==> src/rtl/sbox_ram_ctrl.sv <==
// rtl/sbox_ram_ctrl.sv - initiator for N_SBOX 16x4 S-box RAMs: table load then one substitution per cycle
module sbox_ram_ctrl #(
    parameter int N_SBOX = 8
) (
    input  logic                  CLK,
    input  logic                  RSTN,
    input  logic                  RELOAD,
    input  logic                  LD_VALID,
    output logic                  LD_READY,
    input  logic [4*N_SBOX-1:0]   LD_DATA,
    output logic                  LOADED,
    input  logic                  SUB_VALID,
    output logic                  SUB_READY,
    input  logic [4*N_SBOX-1:0]   SUB_IN,
    output logic                  SUB_OUT_VALID,
    output logic [4*N_SBOX-1:0]   SUB_OUT,
    output logic [N_SBOX-1:0]     RAM_CEN,
    output logic [N_SBOX-1:0]     RAM_WEN,
    output logic [4*N_SBOX-1:0]   RAM_A,
    output logic [4*N_SBOX-1:0]   RAM_D,
    input  logic [4*N_SBOX-1:0]   RAM_Q
);

    typedef enum logic {
        S_LOAD = 1'b0,
        S_RUN  = 1'b1
    } state_t;

    state_t              state, state_nxt;
    logic [3:0]          addr, addr_nxt;
    logic                rd_pending;
    logic [4*N_SBOX-1:0] sub_hold;
    logic                ld_acc, sub_acc;

    always_ff @(posedge CLK or negedge RSTN) begin
        if (!RSTN) begin
            state      <= S_LOAD;
            addr       <= 4'd0;
            rd_pending <= 1'b0;
            sub_hold   <= '0;
        end else begin
            state      <= state_nxt;
            addr       <= addr_nxt;
            rd_pending <= sub_acc;
            if (rd_pending)
                sub_hold <= RAM_Q;
        end
    end

    // RELOAD gates both readies so a colliding request is never accepted.
    always_comb begin
        state_nxt = state;
        addr_nxt  = addr;
        LD_READY  = 1'b0;
        SUB_READY = 1'b0;
        ld_acc    = 1'b0;
        sub_acc   = 1'b0;
        case (state)
            S_LOAD: begin
                LD_READY = ~RELOAD;
                ld_acc   = LD_VALID & ~RELOAD;
                if (ld_acc) begin
                    addr_nxt = addr + 4'd1;
                    if (addr == 4'd15)
                        state_nxt = S_RUN;
                end
            end
            S_RUN: begin
                SUB_READY = ~RELOAD;
                sub_acc   = SUB_VALID & ~RELOAD;
            end
            default: state_nxt = S_LOAD;
        endcase
        if (RELOAD) begin
            state_nxt = S_LOAD;
            addr_nxt  = 4'd0;
        end
    end

    assign LOADED        = (state == S_RUN);
    assign RAM_CEN       = {N_SBOX{ld_acc | sub_acc}};
    assign RAM_WEN       = {N_SBOX{ld_acc}};
    assign RAM_A         = ld_acc ? {N_SBOX{addr}} : SUB_IN;
    assign RAM_D         = LD_DATA;
    assign SUB_OUT_VALID = rd_pending;
    // Read data is passed through on the pulse cycle and held afterwards.
    assign SUB_OUT       = rd_pending ? RAM_Q : sub_hold;

endmodule
==> config.mk <==
export PLATFORM = ihp-sg13g2
export DESIGN_NAME = sbox_ram_ctrl
export DESIGN_NICKNAME = d
export VERILOG_FILES = /design/src/rtl/sbox_ram_ctrl.sv
export SDC_FILE = /design/constraint.sdc
export NUM_CORES = 1
export LEC_CHECK = 0
export BUFFER_PORTS_ARGS = -buffer_cell sg13g2_buf_2
export CAP_MARGIN = 10
export CORE_ASPECT_RATIO = 1.75
export CORE_MARGIN = 25
export CORE_UTILIZATION = 42
export DETAILED_ROUTE_END_ITERATION = 7
export PLACE_DENSITY = 0.95
export SYNTH_ARGS = -nofsm -noshare
export SYNTH_HDL_FRONTEND = slang
export SYNTH_SLANG_ARGS = --single-unit
==> constraint.sdc <==
create_clock -name CLK -period 2.89 [get_ports CLK]
set_clock_uncertainty 0.05 [all_clocks]
set_input_delay 0.4335 -clock CLK [delete_from_list [all_inputs] [get_ports CLK]]
set_output_delay 0.4335 -clock CLK [all_outputs]
set_load 0.1 [all_outputs]
==> impl_metrics.env, run 1 <==
export IMPL_status="completed"
export IMPL_clk_latency_ns=0.21
export IMPL_ys_top_cells_by_count="buf_1 (50), dfrbpq_1 (38), a21o_1 (34), mux2_1 (34), inv_1 (7)"
export IMPL_netlist_area_um2=3590
export IMPL_finalSetupViolations=0
export IMPL_synth_top_cell_area_share_pct=51.8
export IMPL_pin_count=217
export IMPL_crit_arrival_ns=1.54
export IMPL_grt_pass1_wl_um=15300
export IMPL_drv_fanout=0
export IMPL_grt_usage_pct=7.23
export IMPL_clk_pin_slew_ns=0.04
export IMPL_yosys_area_top_type="dfrbpq_1"
export IMPL_dp_cells=300
export IMPL_yosysMostFrequentCell="buf_1"
export IMPL_die_area_um2=20700
export IMPL_tns_ns=0
export IMPL_place_congestion=0.574
export IMPL_fillers=410
export IMPL_fin_crit_sh_pct=70.0
export IMPL_rows=31
export IMPL_timing_final_ws_setup_ns=0.867
export IMPL_drc=0
export IMPL_endpoint_kind="primary output"
export IMPL_cp_max_fo=8
export IMPL_cts_repair_resized=0
export IMPL_rsz0062_at_grt="no"
export IMPL_dr_pass1_iters=4
export IMPL_synth_ff_type="dfrbpq_1"
export IMPL_dp_hpwl_um=9670
export IMPL_antenna_found_initial=0
export IMPL_wl_per_cell_um=35.3
export IMPL_cts_buffers=9
export IMPL_dr_total_vias=1742
export IMPL_ys_types=19
export IMPL_cts_sinks=38
export IMPL_grt_overflow_total=0
export IMPL_pre_cts_ws_ns=0.862
export IMPL_p_int_mw=0.890
export IMPL_slowest_delay_ns=0.22
export IMPL_diodes=0
export IMPL_hold_viol_final=0
export IMPL_htree_levels=3
export IMPL_p_sw_mw=0.306
export IMPL_portBuffers=152
export IMPL_yosys_warnings=1
export IMPL_hold_path_class="reg -> reg"
export IMPL_taps=0
export IMPL_syn_area_per_cell_um2=19.1
export IMPL_via_per_inst=5.60
export IMPL_clock_root_buffer="buf_4"
export IMPL_synth_area_leaders="dfrbpq_1 (52%), mux2_1 (17%), a21o_1 (12%)"
export IMPL_yosysSeqAreaShare_pct=51.8
export IMPL_synthCells=188
export IMPL_p_leak_nw=244
export IMPL_critPathKind="in -> out"
export IMPL_syn_nets=289
export IMPL_syn2layout_area_growth_pct=33.4
export IMPL_worst_endpoint_required_ns=2.41
export IMPL_core_area_um2=8100
export IMPL_die_w_um=120
export IMPL_cts_hold_buf=0
export IMPL_cts_tree="built"
export IMPL_power_mw=1.20
export IMPL_power_density_nw_per_um2=250
export IMPL_nets=412
export IMPL_slew_headroom_pct=89.8
export IMPL_fmax_ghz=0.494
export IMPL_fp_dieH_um=172
export IMPL_holdWs_ns=0.266
export IMPL_cp_start_kind="primary input"
export IMPL_drt_wl_total_um=11000
export IMPL_timing_max_cap_violations=0
export IMPL_postCtsSetupBuffers=0
export IMPL_max_vdd_ir_drop_uv=717
export IMPL_drv_slew=0
export IMPL_combPwrFrac_pct=21.2
export IMPL_dr_first_iter_drc_count=96
export IMPL_pwr_share_clk_pct=19.2
export IMPL_worstPathCellList="buf_2 > or2_1 > inv_2 > nand2_2 > buf_1 > buf_1 > a21o_1 > buf_2"
export IMPL_cp_slowest_cell="buf_2"
export IMPL_antenna_left=0
export IMPL_grt_max_degree=9
export IMPL_fin_crit_ns=2.02
export IMPL_tightest_slew_ns=0.256
export IMPL_pwr_share_seq_pct=59.6
export IMPL_synth_seq_cells=38
export IMPL_clock_path_buffers=2
export IMPL_final_cells=311
export IMPL_grt_pass1_vias=1852
export IMPL_switching_share_pct=25.6
export IMPL_initial_core_util_pct=44.3
export IMPL_layout_drive_gt1_share_pct=53.7
[cell families after synthesis]
| logic type | after synthesis | share of synthesized area [%] |
|---|---|---|
| AND/OR/NAND/NOR | 15 | 4.70 |
| flip-flops | 38 | 51.8 |
| buffers and inverters | 63 | 13.2 |
| multiplexers | 34 | 17.2 |
| AO/OA/AOI/OAI | 38 | 13.0 |
[path summary, 6_finish.rpt]
kind / depth (start not counted) / slack [ns] / endpoint / start
max: 8 / 0.87 / RAM_A[8] / RELOAD
max reg2reg: 3 / 1.79 / sub_hold[4]$_DFF_PN0_ / SUB_OUT_VALID$_DFF_PN0_
max in group asynchronous: 4 / 1.71 / LOADED$_DFF_PN0_ / RSTN
min: 2 / 0.27 / LOADED$_DFF_PN0_ / addr[3]$_DFFE_PN0P_
min in group asynchronous: 1 / 0.40 / sub_hold[7]$_DFF_PN0_ / RSTN
min reg2reg: 2 / 0.27 / LOADED$_DFF_PN0_ / addr[3]$_DFFE_PN0P_
[layout by cell type, fill, tap and decap left out, drive strengths merged]
cell type	count
inv	10
buf	176
nor2	3
a21oi	3
mux2	34
nand3	2
or2	1
nor2b	1
nand4	1
nand2	1
nor3	4
a21o	34
dfrbpq	38
and2	1
o21ai	1
and4	1
[state kept, by name, summed over array words and instances (netlist names)]
register,count
addr,4
LOADED,1
SUB_OUT_VALID,1
sub_hold,32
[layer usage]
layer / up-vias / routed length [µm] / track usage (%)
Metal1: 868 / - / -
Metal2: 807 / 5610 / 18.3
Metal3: 67 / 4870 / 10.7
Metal4: 0 / 484 / 0.995
Metal5: - / 0 / 0
[metrics by stage]
stage,cell area [µm²],util (%)
after floorplan,3590,-
after global placement,4650,57.4
after detailed placement,4650,57.4
after CTS,4790,59.1
after global routing,4790,59.1
final,4790,59.1
[cell type report]
type / instances / area [µm²] / area share (%)
flip-flops and latches: 38 / 1860 / 38.9
inverters: 8 / 45.4 / 0.947
multi-input cells: 87 / 1250 / 26.2
clock buffers: 9 / 131 / 2.73
repair buffers: 167 / 1490 / 31.1
clock inverters: 2 / 10.9 / 0.227
[power groups by stage]
stage	combinational, mW	clock [mW]	sequential, mW
floorplan	0.268	0	0.722
global route	0.263	0.255	0.712
detailed placement	0.255	0	0.722
finish	0.253	0.229	0.713
CTS	0.255	0.235	0.713
global placement	0.251	0	0.722
[worst max-delay path: cells and delay by family]
| family | cells | cell delay [ns] |
|---|---|---|
| and+or+nand+nor | 2 | 0.24 |
| buffers and inverters | 5 | 0.73 |
| AOI/OAI and AO/OA | 1 | 0.14 |
Note: power is estimated with default switching activity, not from simulation.
==> run 2, diff against run 1 <==
--- a/config.mk
+++ b/config.mk
@@ -9,9 +9,9 @@
 export CAP_MARGIN = 10
 export CORE_ASPECT_RATIO = 1.75
 export CORE_MARGIN = 25
-export CORE_UTILIZATION = 42
+export CORE_UTILIZATION = 35
 export DETAILED_ROUTE_END_ITERATION = 7
-export PLACE_DENSITY = 0.95
+export PLACE_DENSITY = 0.85
 export SYNTH_ARGS = -nofsm -noshare
 export SYNTH_HDL_FRONTEND = slang
 export SYNTH_SLANG_ARGS = --single-unit
==> constraint.sdc (replaced) <==
create_clock -name CLK -period 1.8 [get_ports CLK]
set_clock_uncertainty 0.05 [all_clocks]
set_input_delay 0.27 -clock CLK [delete_from_list [all_inputs] [get_ports CLK]]
set_output_delay 0.27 -clock CLK [all_outputs]
set_load 0.1 [all_outputs]
==> impl_metrics.env, run 2 (same netlist as run 1, synthesis figures left out) <==
export IMPL_status="completed"
export IMPL_cts_sinks=38
export IMPL_die_w_um=127
export IMPL_endpoint_kind="primary output"
export IMPL_cp_max_fo=8
export IMPL_largest_reg_flops=32
export IMPL_final_cells=318
export IMPL_max_vdd_ir_drop_uv=1510
export IMPL_dp_cells=302
export IMPL_wl_metal3_um=4960
export IMPL_taps=0
export IMPL_dr_pass1_iters=4
export IMPL_cts_buffers=9
export IMPL_crit_arrival_ns=1.27
export IMPL_fmax_ghz=0.630
export IMPL_reg2reg_slack_ns=0.79
export IMPL_dp_hpwl_um=9600
export IMPL_pin_count=217
export IMPL_hold_viol_final=0
export IMPL_slew_headroom_pct=89.2
export IMPL_dr_total_vias=1621
export IMPL_place_area_um2=4990
export IMPL_grt_usage_pct=6.31
export IMPL_final_util_pct=51.5
export IMPL_stdcell_area_um2=5170
export IMPL_power_density_nw_per_um2=388
export IMPL_grt_pass1_wl_um=15100
export IMPL_dr_wl_metal4_um=216
export IMPL_timing_final_ws_setup_ns=0.212
export IMPL_clk_pin_slew_ns=0.04
export IMPL_grt_overflow_total=0
export IMPL_pre_cts_ws_ns=0.261
export IMPL_clock_root_buffer="buf_4"
export IMPL_cts_hold_buf=0
export IMPL_portBuffers=152
export IMPL_antenna_found_initial=0
export IMPL_place_congestion=0.644
export IMPL_finalSetupViolations=0
export IMPL_top_register="sub_hold"
export IMPL_fp_dieH_um=184
export IMPL_postCtsSetupBuffers=0
export IMPL_die_area_um2=23300
export IMPL_grt_max_degree=9
export IMPL_p_leak_nw=346
export IMPL_switching_share_pct=25.0
export IMPL_tightest_slew_ns=0.270
export IMPL_rows=35
export IMPL_wl_per_cell_um=33.9
export IMPL_cp_start_kind="flip-flop"
export IMPL_layout_drive_gt1_share_pct=54.1
export IMPL_diodes=0
export IMPL_p_sw_mw=0.502
export IMPL_rsz0062_at_grt="no"
export IMPL_timing_max_cap_violations=0
export IMPL_hold_path_class="in -> reg"
export IMPL_pwr_share_seq_pct=57.1
export IMPL_critPathKind="reg -> out"
export IMPL_layout_common_cells="buf_2 (132), dfrbpq_1 (37), mux2_1 (34), a21o_1 (33), buf_8 (22)"
export IMPL_metal2_length_um=5610
export IMPL_p_int_mw=1.50
export IMPL_final_common_cell="buf_2"
export IMPL_grt_pass1_vias=1766
export IMPL_top_regs="sub_hold: 32 flops, addr: 4 flops"
export IMPL_drt_wl_total_um=10800
export IMPL_cts_tree="built"
export IMPL_antenna_left=0
export IMPL_drc=0
export IMPL_via_per_inst=5.10
export IMPL_htree_levels=3
export IMPL_cts_repair_resized=0
export IMPL_drv_slew=0
export IMPL_initial_core_util_pct=35.8
export IMPL_drv_fanout=0
export IMPL_fin_crit_ns=1.59
export IMPL_dr_first_iter_drc_count=68
export IMPL_core_area_um2=10000
export IMPL_pwr_share_clk_pct=20.1
export IMPL_fin_crit_sh_pct=88.2
export IMPL_clock_path_buffers=2
export IMPL_worst_endpoint_required_ns=1.48
export IMPL_combPwrFrac_pct=22.8
export IMPL_clk_latency_ns=0.21
export IMPL_syn2layout_area_growth_pct=44.0
export IMPL_nets=414
[run 2: critical path: stages, from the launching register on]
cell and delay (ns):
dfrbpq_2 0.21, or2_1 0.18, inv_2 0.07, nand2_2 0.07, buf_1 0.13, inv_1 0.05
buf_2 0.18, buf_8 0.16
[run 2: worst paths after layout]
kind	from	end	cells past startpoint
worst max-delay path	LOADED$_DFF_PN0_	RAM_WEN[3]	7
worst min-delay path	RELOAD	addr[0]$_DFFE_PN0P_	2
worst max register to register	SUB_OUT_VALID$_DFF_PN0_	sub_hold[20]$_DFF_PN0_	3
worst min register to register	addr[3]$_DFFE_PN0P_	LOADED$_DFF_PN0_	2
max in group asynchronous	RSTN	sub_hold[1]$_DFF_PN0_	3
min in group asynchronous	RSTN	sub_hold[31]$_DFF_PN0_	1
[run 2: routing by layer]
metal	up-vias	share of wire, %	global-route usage (%)
Metal1	881	-	-
Metal2	708	52	15.3
Metal3	32	46	10.0
Metal4	0	2.0	0.600
Metal5	-	0	0
[run 2: through the flow]
step	hold WS [ns]	power [mW]	setup TNS, ns
finish	0.178	2.00	0
global route	0.161	2.07	0
CTS	0.163	2.02	0
detailed placement	0.260	1.62	0
global placement	0.253	1.61	0
floorplan	0.236	1.59	-0.00148
[run 2: layout make-up]
class                           count  area (µm²)
Fill cell                         567        4860
Sequential cell                    38        1860
Timing Repair Buffer              169        1830
Multi-Input combinational cell     87        1260
Clock buffer                       14         167
Inverter                            8        45.4
Clock inverter                      2        10.9
[run 2: power groups by stage]
stage / sequential, mW / clock [mW] / combinational, mW
after floorplan: 1.16 / 0 / 0.431
after global placement: 1.16 / 0 / 0.454
after detailed placement: 1.16 / 0 / 0.459
after CTS: 1.14 / 0.415 / 0.459
after global routing: 1.14 / 0.452 / 0.472
final: 1.14 / 0.403 / 0.456
==> run 3, diff against run 2 <==
==> config.mk (replaced) <==
export PLATFORM = ihp-sg13g2
export DESIGN_NAME = sbox_ram_ctrl
export DESIGN_NICKNAME = d
export VERILOG_FILES = /design/src/rtl/sbox_ram_ctrl.sv
export SDC_FILE = /design/constraint.sdc
export NUM_CORES = 1
export LEC_CHECK = 0
export CAP_MARGIN = 10
export CORE_ASPECT_RATIO = 1.75
export CORE_MARGIN = 25
export CORE_UTILIZATION = 50
export DETAILED_ROUTE_END_ITERATION = 7
export DONT_BUFFER_PORTS = 1
export PLACE_DENSITY = 0.77
export SETUP_SLACK_MARGIN = 0.4
export SYNTH_ARGS = -nofsm -noshare
export SYNTH_HDL_FRONTEND = slang
export SYNTH_SLANG_ARGS = --single-unit
==> impl_metrics.env, run 3 (same netlist as run 1, synthesis figures left out) <==
export IMPL_layout_common_cells="dfrbpq_1 (36), a21o_2 (33), mux2_2 (30), buf_16 (21), buf_4 (12)"
export IMPL_timing_max_cap_violations=0
export IMPL_critPathKind="reg -> out"
export IMPL_combPwrFrac_pct=22.6
export IMPL_r2r_end="sub_hold[30]$_DFF_PN0_"
export IMPL_drt_wl_total_um=10900
export IMPL_r2r_start="SUB_OUT_VALID$_DFF_PN0_"
export IMPL_taps=0
export IMPL_fillers=276
export IMPL_clk_latency_ns=0.22
export IMPL_diodes=0
export IMPL_final_common_cell="dfrbpq_1"
export IMPL_top_register="sub_hold"
export IMPL_fmax_ghz=0.641
export IMPL_pwr_share_seq_pct=57.0
export IMPL_whs_path_depth=1
export IMPL_drc=0
export IMPL_fin_crit_ns=1.56
export IMPL_dr_total_vias=1329
export IMPL_p_int_mw=1.52
export IMPL_p_leak_nw=196
export IMPL_power_density_nw_per_um2=420
export IMPL_dp_hpwl_um=9110
export IMPL_top_regs="sub_hold: 32 flops, addr: 4 flops"
export IMPL_final_cells=192
export IMPL_rsz0062_at_grt="yes"
export IMPL_cts_sinks=38
export IMPL_portBuffers=0
export IMPL_pin_count=217
export IMPL_fp_dieH_um=162
export IMPL_rr_worst_depth=2
export IMPL_finalSetupViolations=0
export IMPL_via_per_inst=6.92
export IMPL_die_w_um=114
export IMPL_cts_buffers=9
export IMPL_grt_pass1_wl_um=14400
export IMPL_p_sw_mw=0.491
export IMPL_clk_pin_slew_ns=0.04
export IMPL_endpoint_kind="primary output"
export IMPL_switching_share_pct=24.4
export IMPL_dp_cells=164
export IMPL_htree_levels=3
export IMPL_clock_path_buffers=2
export IMPL_drv_fanout=0
export IMPL_layout_drive_gt1_share_pct=63.0
export IMPL_antenna_left=0
export IMPL_pwr_share_clk_pct=20.4
export IMPL_hold_viol_final=0
export IMPL_fin_crit_sh_pct=86.7
export IMPL_slew_headroom_pct=82.0
export IMPL_dr_pass1_iters=4
export IMPL_tightest_slew_ns=0.452
export IMPL_rows=29
export IMPL_grt_overflow_total=0
export IMPL_clock_root_buffer="buf_4"
export IMPL_core_area_um2=6950
export IMPL_min_to="addr[0]$_DFFE_PN0P_"
export IMPL_antenna_found_initial=0
export IMPL_nets=288
export IMPL_die_area_um2=18500
export IMPL_place_congestion=0.658
export IMPL_hold_path_class="in -> reg"
export IMPL_cp_start_kind="flip-flop"
export IMPL_max_vdd_ir_drop_uv=2440
export IMPL_grt_max_degree=39
export IMPL_crit_arrival_ns=1.24
export IMPL_syn2layout_area_growth_pct=33.2
export IMPL_reg2reg_slack_ns=0.73
export IMPL_cp_max_fo=8
export IMPL_drv_slew=0
export IMPL_initial_core_util_pct=51.7
export IMPL_grt_pass1_vias=1439
export IMPL_wl_per_cell_um=56.5
export IMPL_min_delay_start="RELOAD"
export IMPL_status="completed"
export IMPL_worst_endpoint_required_ns=1.48
export IMPL_grt_usage_pct=8.10
export IMPL_tns_ns=0
export IMPL_dr_first_iter_drc_count=76
export IMPL_largest_reg_flops=32
export IMPL_cts_tree="built"
[run 3: cell count changes in the layout (fill, tap and decap cells not counted), moves of 3 or more]
| cell | delta |
|---|---|
| buf_16 | +21 |
| a21o_1 | -32 |
| mux2_1 | -30 |
| buf_2 | -127 |
| buf_8 | -13 |
| a21o_2 | +32 |
| buf_4 | +3 |
| mux2_2 | +30 |
| buf_1 | -10 |
[run 3: metal layers]
layer	track usage, %	routed length [µm]
Metal2	17.8	5110
Metal3	14.6	5600
Metal4	0.128	145
Metal5	0	0
[run 3: how the worst max path moves through the flow]
stage | from | endpoint | slack [ns] | cells after the start
2_1_floorplan | LOADED$_DFF_PN0_ | RAM_CEN[1] | 0.03 | 4
3_3_place_gp | RELOAD | RAM_A[16] | 0.22 | 7
3_5_place_dp | RELOAD | RAM_A[20] | 0.16 | 7
4_1_cts | LOADED$_DFF_PN0_ | RAM_A[22] | 0.22 | 6
5_1_grt | LOADED$_DFF_PN0_ | RAM_A[10] | 0.17 | 6
6_report | LOADED$_DFF_PN0_ | RAM_A[0] | 0.24 | 5
[run 3: worst max-delay path: stages, from the launching register on]
cell	delay [ns]
dfrbpq_2	0.19
or2_2	0.21
buf_2	0.14
nor3_2	0.10
buf_4	0.15
a21o_2	0.23
[run 3: final cells by class]
class	count	area, µm²	area share (%)
clock buffer	14	167	3.49
timing repair buffer	43	1290	27.0
sequential	38	1870	39.0
clock inverter	2	10.9	0.228
inverter	8	78.0	1.63
multi-input combinational	87	1370	28.7
[run 3: what timing repair did]
action,CTS,global route
hold buffers,0,0
endpoints found under the setup margin,70,66
setup buffers,9,3
pin swaps,15,3
resized for setup,29,9
[run 3: power groups by stage]
stage / sequential (mW) / clock (mW) / combinational (mW)
6_report: 1.15 / 0.411 / 0.454
5_1_grt: 1.14 / 0.455 / 0.463
4_1_cts: 1.14 / 0.418 / 0.447
3_5_place_dp: 1.16 / 0 / 0.425
3_3_place_gp: 1.16 / 0 / 0.421
2_1_floorplan: 1.16 / 0 / 0.477
[run 3: stage by stage]
| stage | area (µm²) | utilization (%) | power, mW | hold slack [ns] | worst slack (ns) |
|---|---|---|---|---|---|
| final | 4780 | 68.9 | 2.01 | 0.0446 | 0.240 |
| after floorplan | 4010 | - | 1.64 | 0.236 | 0.0275 |
| after global routing | 4780 | 68.9 | 2.06 | 0.0213 | 0.174 |
| after CTS | 4640 | 66.8 | 2.01 | 0.0463 | 0.224 |
| after global placement | 4160 | 59.9 | 1.58 | 0.258 | 0.224 |
| after detailed placement | 4160 | 59.9 | 1.58 | 0.277 | 0.162 |
